===== src/rtl/round_controller.sv =====
// round_controller: sequences one memory game round by round.
// Requests a pattern, plays the first len entries on the LEDs, scores the
// player's presses, pauses between rounds and flags game_over after the
// configured number of rounds.
module round_controller #(
  parameter int unsigned TICKS_ON      = 50,
  parameter int unsigned TICKS_GAP     = 25,
  parameter int unsigned TICKS_TERM    = 100,
  parameter int unsigned TICKS_TIMEOUT = 1000,
  parameter int unsigned NUM_ROUNDS    = 5
) (
  input  logic        clk,
  input  logic        rst,
  input  logic        start,
  input  logic [2:0]  level,
  input  logic [47:0] pattern_flat,
  input  logic        pattern_ready,
  input  logic [7:0]  buttons,
  output logic        pattern_req,
  output logic [7:0]  led,
  output logic [7:0]  score,
  output logic [3:0]  round_cnt,
  output logic        last_round_ok,
  output logic        busy,
  output logic        game_over
);

  // Tick counter wide enough for the longest of the four delays.
  localparam int unsigned TMAX_A = (TICKS_ON > TICKS_GAP) ? TICKS_ON : TICKS_GAP;
  localparam int unsigned TMAX_B = (TICKS_TERM > TICKS_TIMEOUT) ? TICKS_TERM : TICKS_TIMEOUT;
  localparam int unsigned TMAX   = (TMAX_A > TMAX_B) ? TMAX_A : TMAX_B;
  localparam int unsigned TW     = $clog2(TMAX + 1);

  localparam logic [TW-1:0] ON_LAST      = TW'(TICKS_ON - 1);
  localparam logic [TW-1:0] GAP_LAST     = TW'(TICKS_GAP - 1);
  localparam logic [TW-1:0] TERM_LAST    = TW'(TICKS_TERM - 1);
  localparam logic [TW-1:0] TIMEOUT_LAST = TW'(TICKS_TIMEOUT - 1);
  localparam logic [3:0]    ROUNDS_END   = 4'(NUM_ROUNDS);

  typedef enum logic [2:0] {
    S_IDLE,
    S_REQ,
    S_WAIT_PAT,
    S_SHOW_ON,
    S_SHOW_OFF,
    S_INPUT,
    S_TERM,
    S_DONE
  } state_t;

  state_t          state;
  logic [TW-1:0]   timer;
  logic [3:0]      idx;
  logic [3:0]      len_m1;
  logic [15:0][2:0] pat;
  logic [7:0]      btn_q;

  logic            level_ok;
  logic [3:0]      level_len_m1;
  logic [7:0]      rise;
  logic [7:0]      want;
  logic [7:0]      next_show;
  logic            last_entry;
  logic [7:0]      score_inc;
  logic [3:0]      round_next;

  // Decode the one-hot level into a pattern length (minus one).
  always_comb begin
    level_ok     = 1'b0;
    level_len_m1 = 4'd0;
    case (level)
      3'b001:  begin level_ok = 1'b1; level_len_m1 = 4'd3;  end
      3'b010:  begin level_ok = 1'b1; level_len_m1 = 4'd7;  end
      3'b100:  begin level_ok = 1'b1; level_len_m1 = 4'd15; end
      default: begin level_ok = 1'b0; level_len_m1 = 4'd0;  end
    endcase
  end

  assign rise       = buttons & ~btn_q;
  assign want       = 8'd1 << pat[idx];
  assign next_show  = 8'd1 << pat[idx + 4'd1];
  assign last_entry = (idx == len_m1);
  assign score_inc  = (score == 8'hFF) ? score : score + 8'd1;
  assign round_next = round_cnt + 4'd1;

  // Game FSM; every output is registered alongside the state it belongs to.
  always_ff @(posedge clk or posedge rst) begin
    if (rst) begin
      state         <= S_IDLE;
      timer         <= '0;
      idx           <= 4'd0;
      len_m1        <= 4'd0;
      pat           <= '0;
      btn_q         <= 8'd0;
      pattern_req   <= 1'b0;
      led           <= 8'd0;
      score         <= 8'd0;
      round_cnt     <= 4'd0;
      last_round_ok <= 1'b0;
      busy          <= 1'b0;
      game_over     <= 1'b0;
    end else begin
      // Delayed copy tracks buttons everywhere so presses held from playback never count.
      btn_q <= buttons;
      case (state)
        S_IDLE, S_DONE: begin
          if (start && level_ok) begin
            len_m1      <= level_len_m1;
            score       <= 8'd0;
            round_cnt   <= 4'd0;
            pattern_req <= 1'b1;
            busy        <= 1'b1;
            game_over   <= 1'b0;
            led         <= 8'd0;
            state       <= S_REQ;
          end
        end
        S_REQ: begin
          pattern_req <= 1'b0;
          state       <= S_WAIT_PAT;
        end
        S_WAIT_PAT: begin
          if (pattern_ready) begin
            pat   <= pattern_flat;
            idx   <= 4'd0;
            timer <= '0;
            led   <= 8'd1 << pattern_flat[2:0];
            state <= S_SHOW_ON;
          end
        end
        S_SHOW_ON: begin
          if (timer == ON_LAST) begin
            timer <= '0;
            led   <= 8'd0;
            state <= S_SHOW_OFF;
          end else begin
            timer <= timer + TW'(1);
          end
        end
        S_SHOW_OFF: begin
          if (timer == GAP_LAST) begin
            timer <= '0;
            if (last_entry) begin
              idx   <= 4'd0;
              led   <= buttons;
              state <= S_INPUT;
            end else begin
              idx   <= idx + 4'd1;
              led   <= next_show;
              state <= S_SHOW_ON;
            end
          end else begin
            timer <= timer + TW'(1);
          end
        end
        S_INPUT: begin
          if (rise != 8'd0) begin
            timer <= '0;
            if (rise == want) begin
              score <= score_inc;
              if (last_entry) begin
                idx           <= 4'd0;
                last_round_ok <= 1'b1;
                led           <= 8'd0;
                state         <= S_TERM;
              end else begin
                idx <= idx + 4'd1;
                led <= buttons;
              end
            end else begin
              idx           <= 4'd0;
              last_round_ok <= 1'b0;
              led           <= 8'd0;
              state         <= S_TERM;
            end
          end else if (timer == TIMEOUT_LAST) begin
            timer         <= '0;
            idx           <= 4'd0;
            last_round_ok <= 1'b0;
            led           <= 8'd0;
            state         <= S_TERM;
          end else begin
            timer <= timer + TW'(1);
            led   <= buttons;
          end
        end
        S_TERM: begin
          if (timer == TERM_LAST) begin
            timer     <= '0;
            round_cnt <= round_next;
            if (round_next == ROUNDS_END) begin
              busy      <= 1'b0;
              game_over <= 1'b1;
              led       <= 8'hFF;
              state     <= S_DONE;
            end else begin
              pattern_req <= 1'b1;
              state       <= S_REQ;
            end
          end else begin
            timer <= timer + TW'(1);
          end
        end
        default: state <= S_IDLE;
      endcase
    end
  end

endmodule


===== config.mk =====
export PLATFORM = asap7
export DESIGN_NAME = round_controller
export DESIGN_NICKNAME = d
export VERILOG_FILES = /design/src/rtl/round_controller.sv
export SDC_FILE = /design/constraint.sdc
export NUM_CORES = 1
export LEC_CHECK = 0
export BUFFER_PORTS_ARGS = -buffer_cell BUFx4_ASAP7_75t_R
export CAP_MARGIN = 20
export CELL_PAD_IN_SITES_DETAIL_PLACEMENT = 1
export CELL_PAD_IN_SITES_GLOBAL_PLACEMENT = 1
export CORE_AREA = 1 1 15.3 15.5
export CORNER = BC
export DETAILED_ROUTE_END_ITERATION = 8
export DIE_AREA = 0 0 16.3 16.5
export PLACE_DENSITY = 0.81
export SYNTH_ARGS = -nofsm -noshare
export SYNTH_HDL_FRONTEND = slang
export SYNTH_SLANG_ARGS = --single-unit

===== constraint.sdc =====
# times in ps, capacitances in fF
create_clock -name clk -period 360 [get_ports clk]
set_input_delay 18 -clock clk [delete_from_list [all_inputs] [get_ports clk]]
set_output_delay 18 -clock clk [all_outputs]
set_load 2 [all_outputs]

# After elaboration in Yosys (flattened, before gate mapping)
# Index checks and enable logic that the tools add are counted.
dict set report op_classes {
  add_sub_neg 4
  n_mul 0
  n_div 0
  n_lt_le_gt_ge 2
  n_eq_ne 31
  shift 3
  muxes 66
  bitwise_logic 2
  reduce_logical 23
}
# cell n
set ops {}
lappend ops {{$mux W8} 14}
lappend ops {{$mux W10} 6}
lappend ops {{$pmux W10 S5} 1}
lappend ops {{$pmux W8 S6} 1}
lappend ops {{$mux W3} 13}
lappend ops {{$mux W4} 8}
lappend ops {{$bmux W3 S4} 2}
lappend ops {{$pmux W4 S3} 2}
lappend ops {{$shl A1 B3 Y8 const A} 3}
lappend ops {{$pmux W3 S7} 1}
lappend ops {{$ne A2 B2 Y1 const B} 10}
lappend ops {{$pmux W8 S2} 1}
lappend ops {{$eq A3 B3 Y1 const B} 5}
lappend ops {{$reduce_and A7 Y1} 2}
lappend ops {{$mux W1} 13}
lappend ops {{$reduce_and A4 Y1} 3}
lappend ops {{$add A10 B1 Y10 const B} 1}
lappend ops {{$eq A10 B10 Y1 const B} 1}
lappend ops {{$eq A10 B5 Y1 const B} 1}
lappend ops {{$eq A10 B6 Y1 const B} 1}
lappend ops {{$eq A10 B7 Y1 const B} 1}
lappend ops {{$lt A4 B5 Y1 const B} 2}
lappend ops {{$eq A3 B2 Y1 const B} 3}
lappend ops {{$add A4 B1 Y4 const B} 2}
lappend ops {{25 further kinds} 34}
dict set report totals {
  register_bits 101
  latchBits 0
  ramBits 0
  romBits 0
  in_bits 63
  out_inout_bits 24
  elab_cells 159
  mem_count 0
}

# Logic depth before layout (Yosys ltp)
# Gate-level depths: netlist of run 1.
dict set report logic_depth {
  ltp_word 7
  mapped_depth 13
}

# Worst setup path after synthesis of run 1
# Ideal clock, no wire load.
dict set report synth_path {
  path_type {register -> register}
  from {register idx[1]}
  to {register score[2]}
  setup_time_ps 15.4
  arrival_time_ps 286.9
  path_slack_ps 57.8
  stages_incl_launch_ff 14
  synth_period_minus_slack_ps 302.2
  path_cell_list {DFFASRHQNx1 -> BUFx6f -> BUFx12f -> NAND2x1 -> OA211x2 -> OA33x2 -> NAND2x2 -> AO21x1 -> AND4x1 -> NAND2x1 -> OR3x1 -> BUFx6f -> OR3x1 -> AOI22x1}
}
dict set report synth_between {
  elab_chain_cells 6
}
# element line_no
set synth_rtl {}
lappend synth_rtl {{start, declared} 53} ;# logic [3:0] idx;
lappend synth_rtl {{start signal, assigned} 148} ;# idx <= idx + 4'd1;
lappend synth_rtl {{start signal, assigned} 167} ;# idx <= idx + 4'd1;
lappend synth_rtl {{$bmux W3 S4} 80} ;# assign want = 8'd1 << pat[idx];
lappend synth_rtl {{$mux W3 (implied by the code)} 80}
lappend synth_rtl {{$shl A1 B3 Y8} 80}
lappend synth_rtl {{$eq A8 B8 Y1} 159} ;# if (rise == want) begin
lappend synth_rtl {{$ne A2 B2 Y1 (no source line)} -}
lappend synth_rtl {{$reduce_and A5 Y1 (no source line)} -}
lappend synth_rtl {{end signal, assigned} 160} ;# score <= score_inc;
lappend synth_rtl {{end, declared} 21} ;# output logic [7:0] score,
# No other way between the ends. The select of a mux whose other input is x is not followed.
# A chain may end at the register's enable or synchronous reset.

# Final worst setup path of run 1
dict set report layout_path {
  from {register idx[1]}
  to {register score[1]}
}
# Same word-level chain as after synthesis.

==> results.cfg, run 1 <==
[status]
status = completed

[setup_path]
cp.depth = 11
critPathMaxStageDelay_ps = 52
cp_max_fo = 44
worst-path-buf-inv = 1
reg2reg_depth = 11
crit_family = compound AO/OA/AOI/OAI gates
cpMaxStageDelayCell = DFFASRHQNx1
cp.required_ps = 398
cp-end-kind = register
crit_start = idx[1]$_DFFE_PP0P_
startpoint_type = register
reg2reg_from = idx[1]$_DFFE_PP0P_
worst-endpoint-arrival_ps = 378
crit_chain = BUFx6f > AND2x2 > AO21x1 > AO22x1 > OR3x1 > AO21x1 > AO221x1 > NAND2x1 > OR3x1 > AO221x1 > OA21x2
crit_type = reg -> reg

[cts]
cts_tree = done
cts_buffer_depth = 2
postCtsSetupBuffers = 0
cts_buffers = 9
clk_latency_ps = 52
cts.clk_slew.worst_paths_ps = 25
cts.sinks = 100
cts.htree.levels = 3
clockRootBuffer = BUFx4

[logic_synthesis]
syn_area_sq_um = 93.5
synth_seq_cells = 100
syn_avg_cell_area_sq_um = 0.136
synth_warnings = 1
synth_seq_area_share = 0.405
synth_largest_area_cell = DFFASRHQNx1
synthDistinctLibCells = 37
synth.area.top_cells = DFFASRHQNx1 41%, NAND2x1 8.5%, OA21x2 7.6%
async_reset_ff_frac = 1.00
postSynthCellCount = 688
synth_flop_cell = DFFASRHQNx1
yosys.area.top_type_share = 0.405

[global_route]
grt.m4_usage = 0.0210
grt_pass1_wl_um = 3840
gr-total-overflow = 0
grt_pass1_vias = 7563
busiest_layer = M3
grt_util_m3 = 0.257
grt_max_degree = 59
grt_usage = 0.112
m2_usage = 0.234

[sta]
tightest_slew_ps = 212
relSlewSlack = 0.338
fin_crit_sh = 0.947
setup-tns-final_ps = 0
drv_slew = 0
finalCriticalPeriod_ps = 341
rsz0062_at_grt = false
timing.fmax_mhz = 2930
finalHoldViolCount = 0
skew_ps = 4.38
setup_viol = 0

[routing]
drt_iter0_markers = 282
wl_per_cell_um = 2.21
vias_per_cell = 7.09
wl_m3_um = 1330
wl_m2_um = 843
postRouteAntennaNets = 0
num_vias = 7760
drc = 0
wirelength_um = 2420
first_pass_iters = 5
dr_wl_m4_um = 184

[placement]
place.port_buffers = 86
placed_cells = 955
hpwl_um = 1720
routabilityCongestion = 0.646
placed_cell_area_sq_um = 108

[cells_and_area]
mostFrequentLayoutCells = 126 x BUFx2, 100 x DFFASRHQNx1, 100 x TIEHIx1, 95 x BUFx4, 91 x NAND2x1
final_layout_size_suffix_gt1_frac = 0.407
register_area_sq_um = 37.9
diodes = 0
area_growth_pct = 27.1
final_common_cell = BUFx2
multi_input_area_sq_um = 49.2
fin_util = 0.583
design_area_sq_um = 119
nNetsFinal = 1047
fillCellCount = 1572
finalNonFillerCells = 1095

[floorplan]
fp.dieW_um = 16.3
die_h_um = 16.5
core-area_sq_um = 204
dieArea_sq_um = 269
initial_core_util = 0.458
rows = 53
pin_count = 87

[power_and_ir_drop]
p_leak_nw = 63.1
p_total_mw = 2.36
power_density_nw_per_um2 = 19800
vdd_drop_max_uv = 5320

[worst_hold_path]
hold_class = in -> async

[run]
max_cap_violations = 0
## layer usage
layer,share of wire,up-vias
M1,-,2905
M2,0.35,4362
M7,0,-
M4,0.076,57
M5,0.026,0
M3,0.55,436
M6,0,0
## per-stage QoR
step / hold slack [ps] / setup WS (ps)
floorplan: 8.03 / 57.8
detailed placement: 26.5 / 26.9
finish: 0.826 / 19.2
CTS: 0.576 / 24.9
global route: 1.76 / 11.2
global placement: 26.8 / 31.8
## flip-flops by register name, indices dropped and copies added, names as in the netlist
register,flops
led,8
len_m1,3
score,8
pattern_req,1
state,3
game_over,1
timer,10
last_round_ok,1
busy,1
pat,48
round_cnt,4
btn_q,8
idx,4
## worst reg2reg max path: stages, from the launching register on
cell         delay [ps]
DFFASRHQNx1          52
BUFx6f               30
AND2x2               27
AO21x1               17
AO22x1               24
OR3x1                29
AO21x1               18
AO221x1              25
NAND2x1              16
OR3x1                41
AO221x1              32
OA21x2               16
## where the power goes
| part | total, mW | switching [mW] | internal [mW] |
|---|---|---|---|
| Combinational | 1.36 | 0.685 | 0.680 |
| Clock | 0.261 | 0.146 | 0.115 |
| Sequential | 0.733 | 0.152 | 0.581 |
## worst paths after layout
| check | endpoint | slack (ps) |
|---|---|---|
| max | score[1]$_DFFE_PP0P_ | 19 |
| min | led[6]$_DFFE_PP0P_ | 0.8 |
| max reg2reg | score[1]$_DFFE_PP0P_ | 19 |
| min reg2reg | len_m1[2]$_DFFE_PP0P_ | 40 |
| max in group asynchronous | round_cnt[0]$_DFFE_PP0P_ | 266 |
| min in group clk | len_m1[2]$_DFFE_PP0P_ | 4 |
## layout make-up
class                   count  share of cell area
clock inverters             2             0.00159
well taps                 106              0.0260
inverters                  72              0.0266
tie cells                 100              0.0368
flip-flops and latches    100               0.319
clock buffers              14              0.0139
multi-input cells         476               0.414
repair buffers            225               0.162
## Yosys cell counts, types with 4 or more instances
library cell	count
AO221x1	17
AO22x1	16
NOR2x1	27
AND2x2	31
NAND2x1	91
AOI211x1	4
AOI21x1	5
XNOR2x2	8
OAI21x1	18
INVx1	72
OAI22x1	4
AO21x1	46
AND3x1	25
OA211x2	29
AO32x1	6
OA33x2	5
OR3x1	26
AOI22x1	10
AND4x1	6
BUFx2	35
OA21x2	70
DFFASRHQNx1	100
OR4x1	8
OR2x2	11
## timing repair
item,in CTS,in global routing
gates resized for setup,0,0
endpoints found under the setup margin,0,0
endpoints found under the hold margin,61,1
hold buffers,123,1
## kinds of logic (layout without fill, tap and decap cells)
logic type	after synthesis	count (layout)	share of synthesized area
other	1	100	0.000468
buffers and inverters	111	313	0.0678
AO/OA/AOI/OAI	235	235	0.287
XOR/XNOR	9	9	0.0154
AND/OR/NAND/NOR	232	232	0.224
flip-flops	100	100	0.405
(Power assumes the default switching activity.)
==> run 2: changes to the inputs <==
--- a/config.mk
+++ b/config.mk
@@ -5,7 +5,7 @@
 export SDC_FILE = /design/constraint.sdc
 export NUM_CORES = 1
 export LEC_CHECK = 0
-export BUFFER_PORTS_ARGS = -buffer_cell BUFx4_ASAP7_75t_R
+export BUFFER_PORTS_ARGS = -buffer_cell BUFx2_ASAP7_75t_R
 export CAP_MARGIN = 20
 export CELL_PAD_IN_SITES_DETAIL_PLACEMENT = 1
 export CELL_PAD_IN_SITES_GLOBAL_PLACEMENT = 1
@@ -14,6 +14,8 @@
 export DETAILED_ROUTE_END_ITERATION = 8
 export DIE_AREA = 0 0 16.3 16.5
 export PLACE_DENSITY = 0.81
+export RECOVER_POWER = 25
+export SLEW_MARGIN = 20
 export SYNTH_ARGS = -nofsm -noshare
 export SYNTH_HDL_FRONTEND = slang
 export SYNTH_SLANG_ARGS = --single-unit
==> run 2 against run 1 <==
Total power fell by 1.2%. Die area did not move. Critical path depth did not move. First-iteration DRC count fell by 10%. Register-to-register slack got worse by 7 ps. Largest cell class unchanged.
==> results.cfg, run 2 (synthesized netlist as in run 1, its figures left out) <==
[cts]
cts.htree.levels = 3
cts_resized = 0
cts_buffer_depth = 2
cts.clk_slew.worst_paths_ps = 23
clockRootBuffer = BUFx4
cts_tree = done
clk_latency_ps = 52
cts_buffers = 9
cts.sinks = 100

[cells_and_area]
fillCellCount = 1573
diodes = 0
register_area_sq_um = 37.9
final_layout_size_suffix_gt1_frac = 0.406
multi_input_area_sq_um = 49.2
final_common_cell = BUFx2
reg_top3 = pat: 48 flops, timer: 10 flops
largest_reg_flops = 48
max_flop_register = pat
design_area_sq_um = 116
area_growth_pct = 24.4
mostFrequentLayoutCells = 213 x BUFx2, 100 x DFFASRHQNx1, 100 x TIEHIx1, 91 x NAND2x1, 72 x INVx1
nNetsFinal = 1047

[setup_path]
crit_type = reg -> reg
cp_max_fo = 33
cp.required_ps = 407
timing.rr.end = score[3]$_DFFE_PP0P_
cp-end-kind = register
startpoint_type = register
worst-endpoint-arrival_ps = 395
reg2reg_from = idx[1]$_DFFE_PP0P_
rrSetupSlack_ps = 12
reg2reg_depth = 11

[routing]
wl_m2_um = 815
wl_per_cell_um = 2.15
drt_iter0_markers = 253
vias_per_cell = 7.00
dr_wl_m4_um = 189
postRouteAntennaNets = 0
wirelength_um = 2360
drc = 0
first_pass_iters = 4
wl_m3_um = 1280
num_vias = 7666

[global_route]
gr-total-overflow = 0
grt_pass1_vias = 7564
grt_usage = 0.110
grt_max_degree = 78
grt_pass1_wl_um = 3780

[worst_hold_path]
hold_path.startpoint = level[2]
whs_path_depth = 4
min_to = len_m1[2]$_DFFE_PP0P_
hold_class = in -> reg

[placement]
place_ws_ps = 21.8
hpwl_um = 1710
placed_cell_area_sq_um = 105
routabilityCongestion = 0.611
place.port_buffers = 86

[floorplan]
core-area_sq_um = 204
pin_count = 87
initial_core_util = 0.458
die_h_um = 16.5
rows = 53
fp.dieW_um = 16.3
dieArea_sq_um = 269

[sta]
timing.fmax_mhz = 2870
relSlewSlack = 0.245
drv_slew = 0
setup_viol = 0
finalHoldViolCount = 0
rsz0062_at_grt = false
skew_ps = 4.36
tightest_slew_ps = 242
setup-tns-final_ps = 0
layout_setup_ws_ps = 11.7
fin_crit_sh = 0.967
finalCriticalPeriod_ps = 348

[power_and_ir_drop]
power_density_nw_per_um2 = 20000
vdd_drop_max_uv = 6350
p_total_mw = 2.33
p_leak_nw = 60.0

[run]
max_cap_violations = 0

[status]
status = completed
==> run 2: timing repair <==
action	4_1_cts	5_1_grt
hold buffers	126	0
hold endpoints to repair	99	0
setup endpoints to repair	0	0
setup buffers	0	0
==> run 2: worst max-delay path by stage <==
stage               slack [ps]  depth (start not counted)          startpoint              endpoint
floorplan                   58                         13  idx[1]$_DFFE_PP0P_  score[2]$_DFFE_PP0P_
global placement            28                         11  idx[1]$_DFFE_PP0P_  score[3]$_DFFE_PP0P_
detailed placement          22                         11  idx[1]$_DFFE_PP0P_  score[3]$_DFFE_PP0P_
CTS                         18                         11  idx[1]$_DFFE_PP0P_  score[3]$_DFFE_PP0P_
global route                 6                         11  idx[1]$_DFFE_PP0P_  score[3]$_DFFE_PP0P_
finish                      12                         11  idx[1]$_DFFE_PP0P_  score[3]$_DFFE_PP0P_
==> run 2: layout make-up <==
class | instances | share of cell area
Multi-Input combinational cell | 476 | 0.423
Sequential cell | 100 | 0.326
Timing Repair Buffer | 225 | 0.143
Tie cell | 100 | 0.0376
Inverter | 72 | 0.0271
Tap cell | 106 | 0.0266
Clock buffer | 12 | 0.0134
Clock inverter | 4 | 0.00288
==> run 2: critical path, cell delays in order, from the launching register on <==
cell	delay, ps
DFFASRHQNx1	48
BUFx3	39
NAND2x1	13
OA211x2	28
OA33x2	34
NAND2x2	15
AO21x1	15
AND4x1	26
NAND2x1	12
OR3x1	49
AO32x1	37
OA21x2	17
==> run 2: per-stage QoR <==
step                std cells  hold slack (ps)  utilization
floorplan                 787             8.03            -
global placement          953             23.5        0.516
detailed placement        953             23.2        0.516
CTS                      1095            0.220        0.570
global route             1095            0.156        0.570
finish                   1095             1.88        0.570
==> run 2: where the power goes <==
| part | switching, mW | leakage [nW] | internal [mW] | total [mW] |
|---|---|---|---|---|
| sequential | 0.153 | 11.5 | 0.581 | 0.734 |
| clock | 0.148 | 1.54 | 0.117 | 0.265 |
| combinational | 0.680 | 46.9 | 0.652 | 1.33 |
==> run 2: routing by layer <==
layer	vias up	global-route usage	part of all wire
M2	4276	0.231	0.35
M3	418	0.246	0.54
M4	67	0.0261	0.080
M6	0	0	0
M1	2905	-	-
M7	-	0	0
M5	0	0.0282	0.032
==> run 3: changes to the inputs <==
--- a/config.mk
+++ b/config.mk
@@ -13,7 +13,7 @@
 export CORNER = BC
 export DETAILED_ROUTE_END_ITERATION = 8
 export DIE_AREA = 0 0 16.3 16.5
-export PLACE_DENSITY = 0.81
+export PLACE_DENSITY_LB_ADDON = 0.08
 export RECOVER_POWER = 25
 export SLEW_MARGIN = 20
 export SYNTH_ARGS = -nofsm -noshare
==> run 3 against run 2 <==
Wire length down 1.0%. Via count up 0.30%. Combinational power about the same. Fmax up 0.70%. Critical path type unchanged. Clock skew up 1.4 ps.
==> results.cfg, run 3 (synthesized netlist as in run 1, its figures left out) <==
[status]
status = completed

[sta]
timing.fmax_mhz = 2890
finalCriticalPeriod_ps = 346
finalHoldViolCount = 0
skew_ps = 5.77
fin_crit_sh = 0.961
rsz0062_at_grt = false
setup-tns-final_ps = 0
tightest_slew_ps = 250
drv_slew = 0
setup_viol = 0
relSlewSlack = 0.218

[cts]
clk_latency_ps = 52
postCtsSetupBuffers = 0
cts.htree.levels = 3
cts_buffer_depth = 2
clockRootBuffer = BUFx4
cts.clk_slew.worst_paths_ps = 23
cts_tree = done
cts.sinks = 100
cts_buffers = 9

[floorplan]
pin_count = 87
die_h_um = 16.5
core-area_sq_um = 204
dieArea_sq_um = 269
fp.dieW_um = 16.3
rows = 53
initial_core_util = 0.458

[cells_and_area]
fin_util = 0.574
diodes = 0
final_layout_size_suffix_gt1_frac = 0.412
reg_top3 = pat: 48 flops, timer: 10 flops
multi_input_area_sq_um = 49.2
area_growth_pct = 25.1
nNetsFinal = 1055
max_flop_register = pat
fillCellCount = 1566
largest_reg_flops = 48
final_common_cell = BUFx2
register_area_sq_um = 37.9
mostFrequentLayoutCells = 220 x BUFx2, 100 x DFFASRHQNx1, 100 x TIEHIx1, 91 x NAND2x1, 71 x INVx1

[routing]
vias_per_cell = 6.98
wl_m3_um = 1280
drc = 0
postRouteAntennaNets = 0
wirelength_um = 2340
drt_iter0_markers = 239
wl_m2_um = 826
dr_wl_m4_um = 166
num_vias = 7689
wl_per_cell_um = 2.12
first_pass_iters = 4

[setup_path]
cpMaxStageDelayCell = DFFASRHQNx1
worst-path-buf-inv = 1
startpoint_type = register
cp.required_ps = 406
crit_type = reg -> reg
crit_chain = BUFx6f > OA211x2 > OA33x2 > NAND2x2 > AO21x1 > AND4x1 > NAND2x1 > OR3x1 > AO32x1 > OA21x2
critPathMaxStageDelay_ps = 63
cp_max_fo = 19
crit_family = compound AO/OA/AOI/OAI gates
cp-end-kind = register
worst-endpoint-arrival_ps = 392

[placement]
place.port_buffers = 86
hpwl_um = 1670
routabilityCongestion = 0.607

[power_and_ir_drop]
p_leak_nw = 60.7
vdd_drop_max_uv = 4700
power_density_nw_per_um2 = 19800

[global_route]
gr-total-overflow = 0
grt_pass1_wl_um = 3670
grt_usage = 0.106
grt_max_degree = 64
grt_pass1_vias = 7523

[worst_hold_path]
hold_class = in -> reg

[run]
max_cap_violations = 0
## run 3: cell count changes in the layout (fill, tap and decap cells not counted)
cell          delta
BUFx12           -1
BUFx2            +7
BUFx3            -1
BUFx6f           +2
CKINVDCx5p33     +1
INVx1            -1
INVx2            +1
INVx3            -1
## run 3: layout make-up
class                           count  share of cell area
Clock buffer                       11              0.0113
Tap cell                          106              0.0264
Clock inverter                      4             0.00498
Inverter                           72              0.0270
Multi-Input combinational cell    476               0.421
Sequential cell                   100               0.324
Tie cell                          100              0.0374
Timing Repair Buffer              233               0.148
## run 3: layer usage
metal	vias to the layer above	track usage	part of all wire
M1	2920	-	-
M2	4338	0.221	0.35
M3	369	0.243	0.55
M4	62	0.0202	0.071
M5	0	0.0255	0.026
M6	0	0	0
M7	-	0	0
## run 3: path summary, 6_finish.rpt
| check | from | to | slack [ps] | depth (start not counted) |
|---|---|---|---|---|
| hold / removal | pattern_flat[15] | pat[15]$_DFFE_PP0P_ | 3 | 4 |
| max in group asynchronous | rst | timer[5]$_DFFE_PP0P_ | 145 | 5 |
| setup / recovery | idx[2]$_DFFE_PP0P_ | score[3]$_DFFE_PP0P_ | 14 | 10 |
| min in group asynchronous | rst | pat[18]$_DFFE_PP0P_ | 44 | 4 |
| setup reg to reg | idx[2]$_DFFE_PP0P_ | score[3]$_DFFE_PP0P_ | 14 | 10 |
| hold reg to reg | pattern_req$_DFFE_PP0P_ | pattern_req$_DFFE_PP0P_ | 42 | 1 |
## run 3: worst reg2reg max path, stage by stage, from the launching register on
cell,delay (ps)
DFFASRHQNx1,63
BUFx6f,27
OA211x2,40
OA33x2,35
NAND2x2,17
AO21x1,15
AND4x1,26
NAND2x1,12
OR3x1,49
AO32x1,41
OA21x2,17
## run 3: timing repair
item,CTS,global route
endpoints found under the setup margin,0,5
hold buffers,126,7
gates resized for setup,0,1
endpoints found under the hold margin,102,7
## run 3: through the flow
stage | area, sq um | total power, mW | cells | hold WS, ps | setup slack [ps]
6_report | 117 | 2.32 | 1102 | 3.00 | 14.1
5_1_grt | 117 | 2.40 | 1102 | 0.283 | 3.59
4_1_cts | 117 | 2.32 | 1095 | 0.896 | 8.23
3_5_place_dp | 106 | 2.04 | 954 | 23.0 | 12.5
3_3_place_gp | 106 | 2.03 | 954 | 23.0 | 18.7
2_1_floorplan | 97.8 | 1.87 | 787 | 8.03 | 57.8
## run 3: where the power goes
| part | internal (mW) | total, mW | switching [mW] |
|---|---|---|---|
| combinational | 0.658 | 1.35 | 0.689 |
| clock | 0.0996 | 0.247 | 0.147 |
| sequential | 0.582 | 0.726 | 0.144 |
| total | 1.34 | 2.32 | 0.981 |
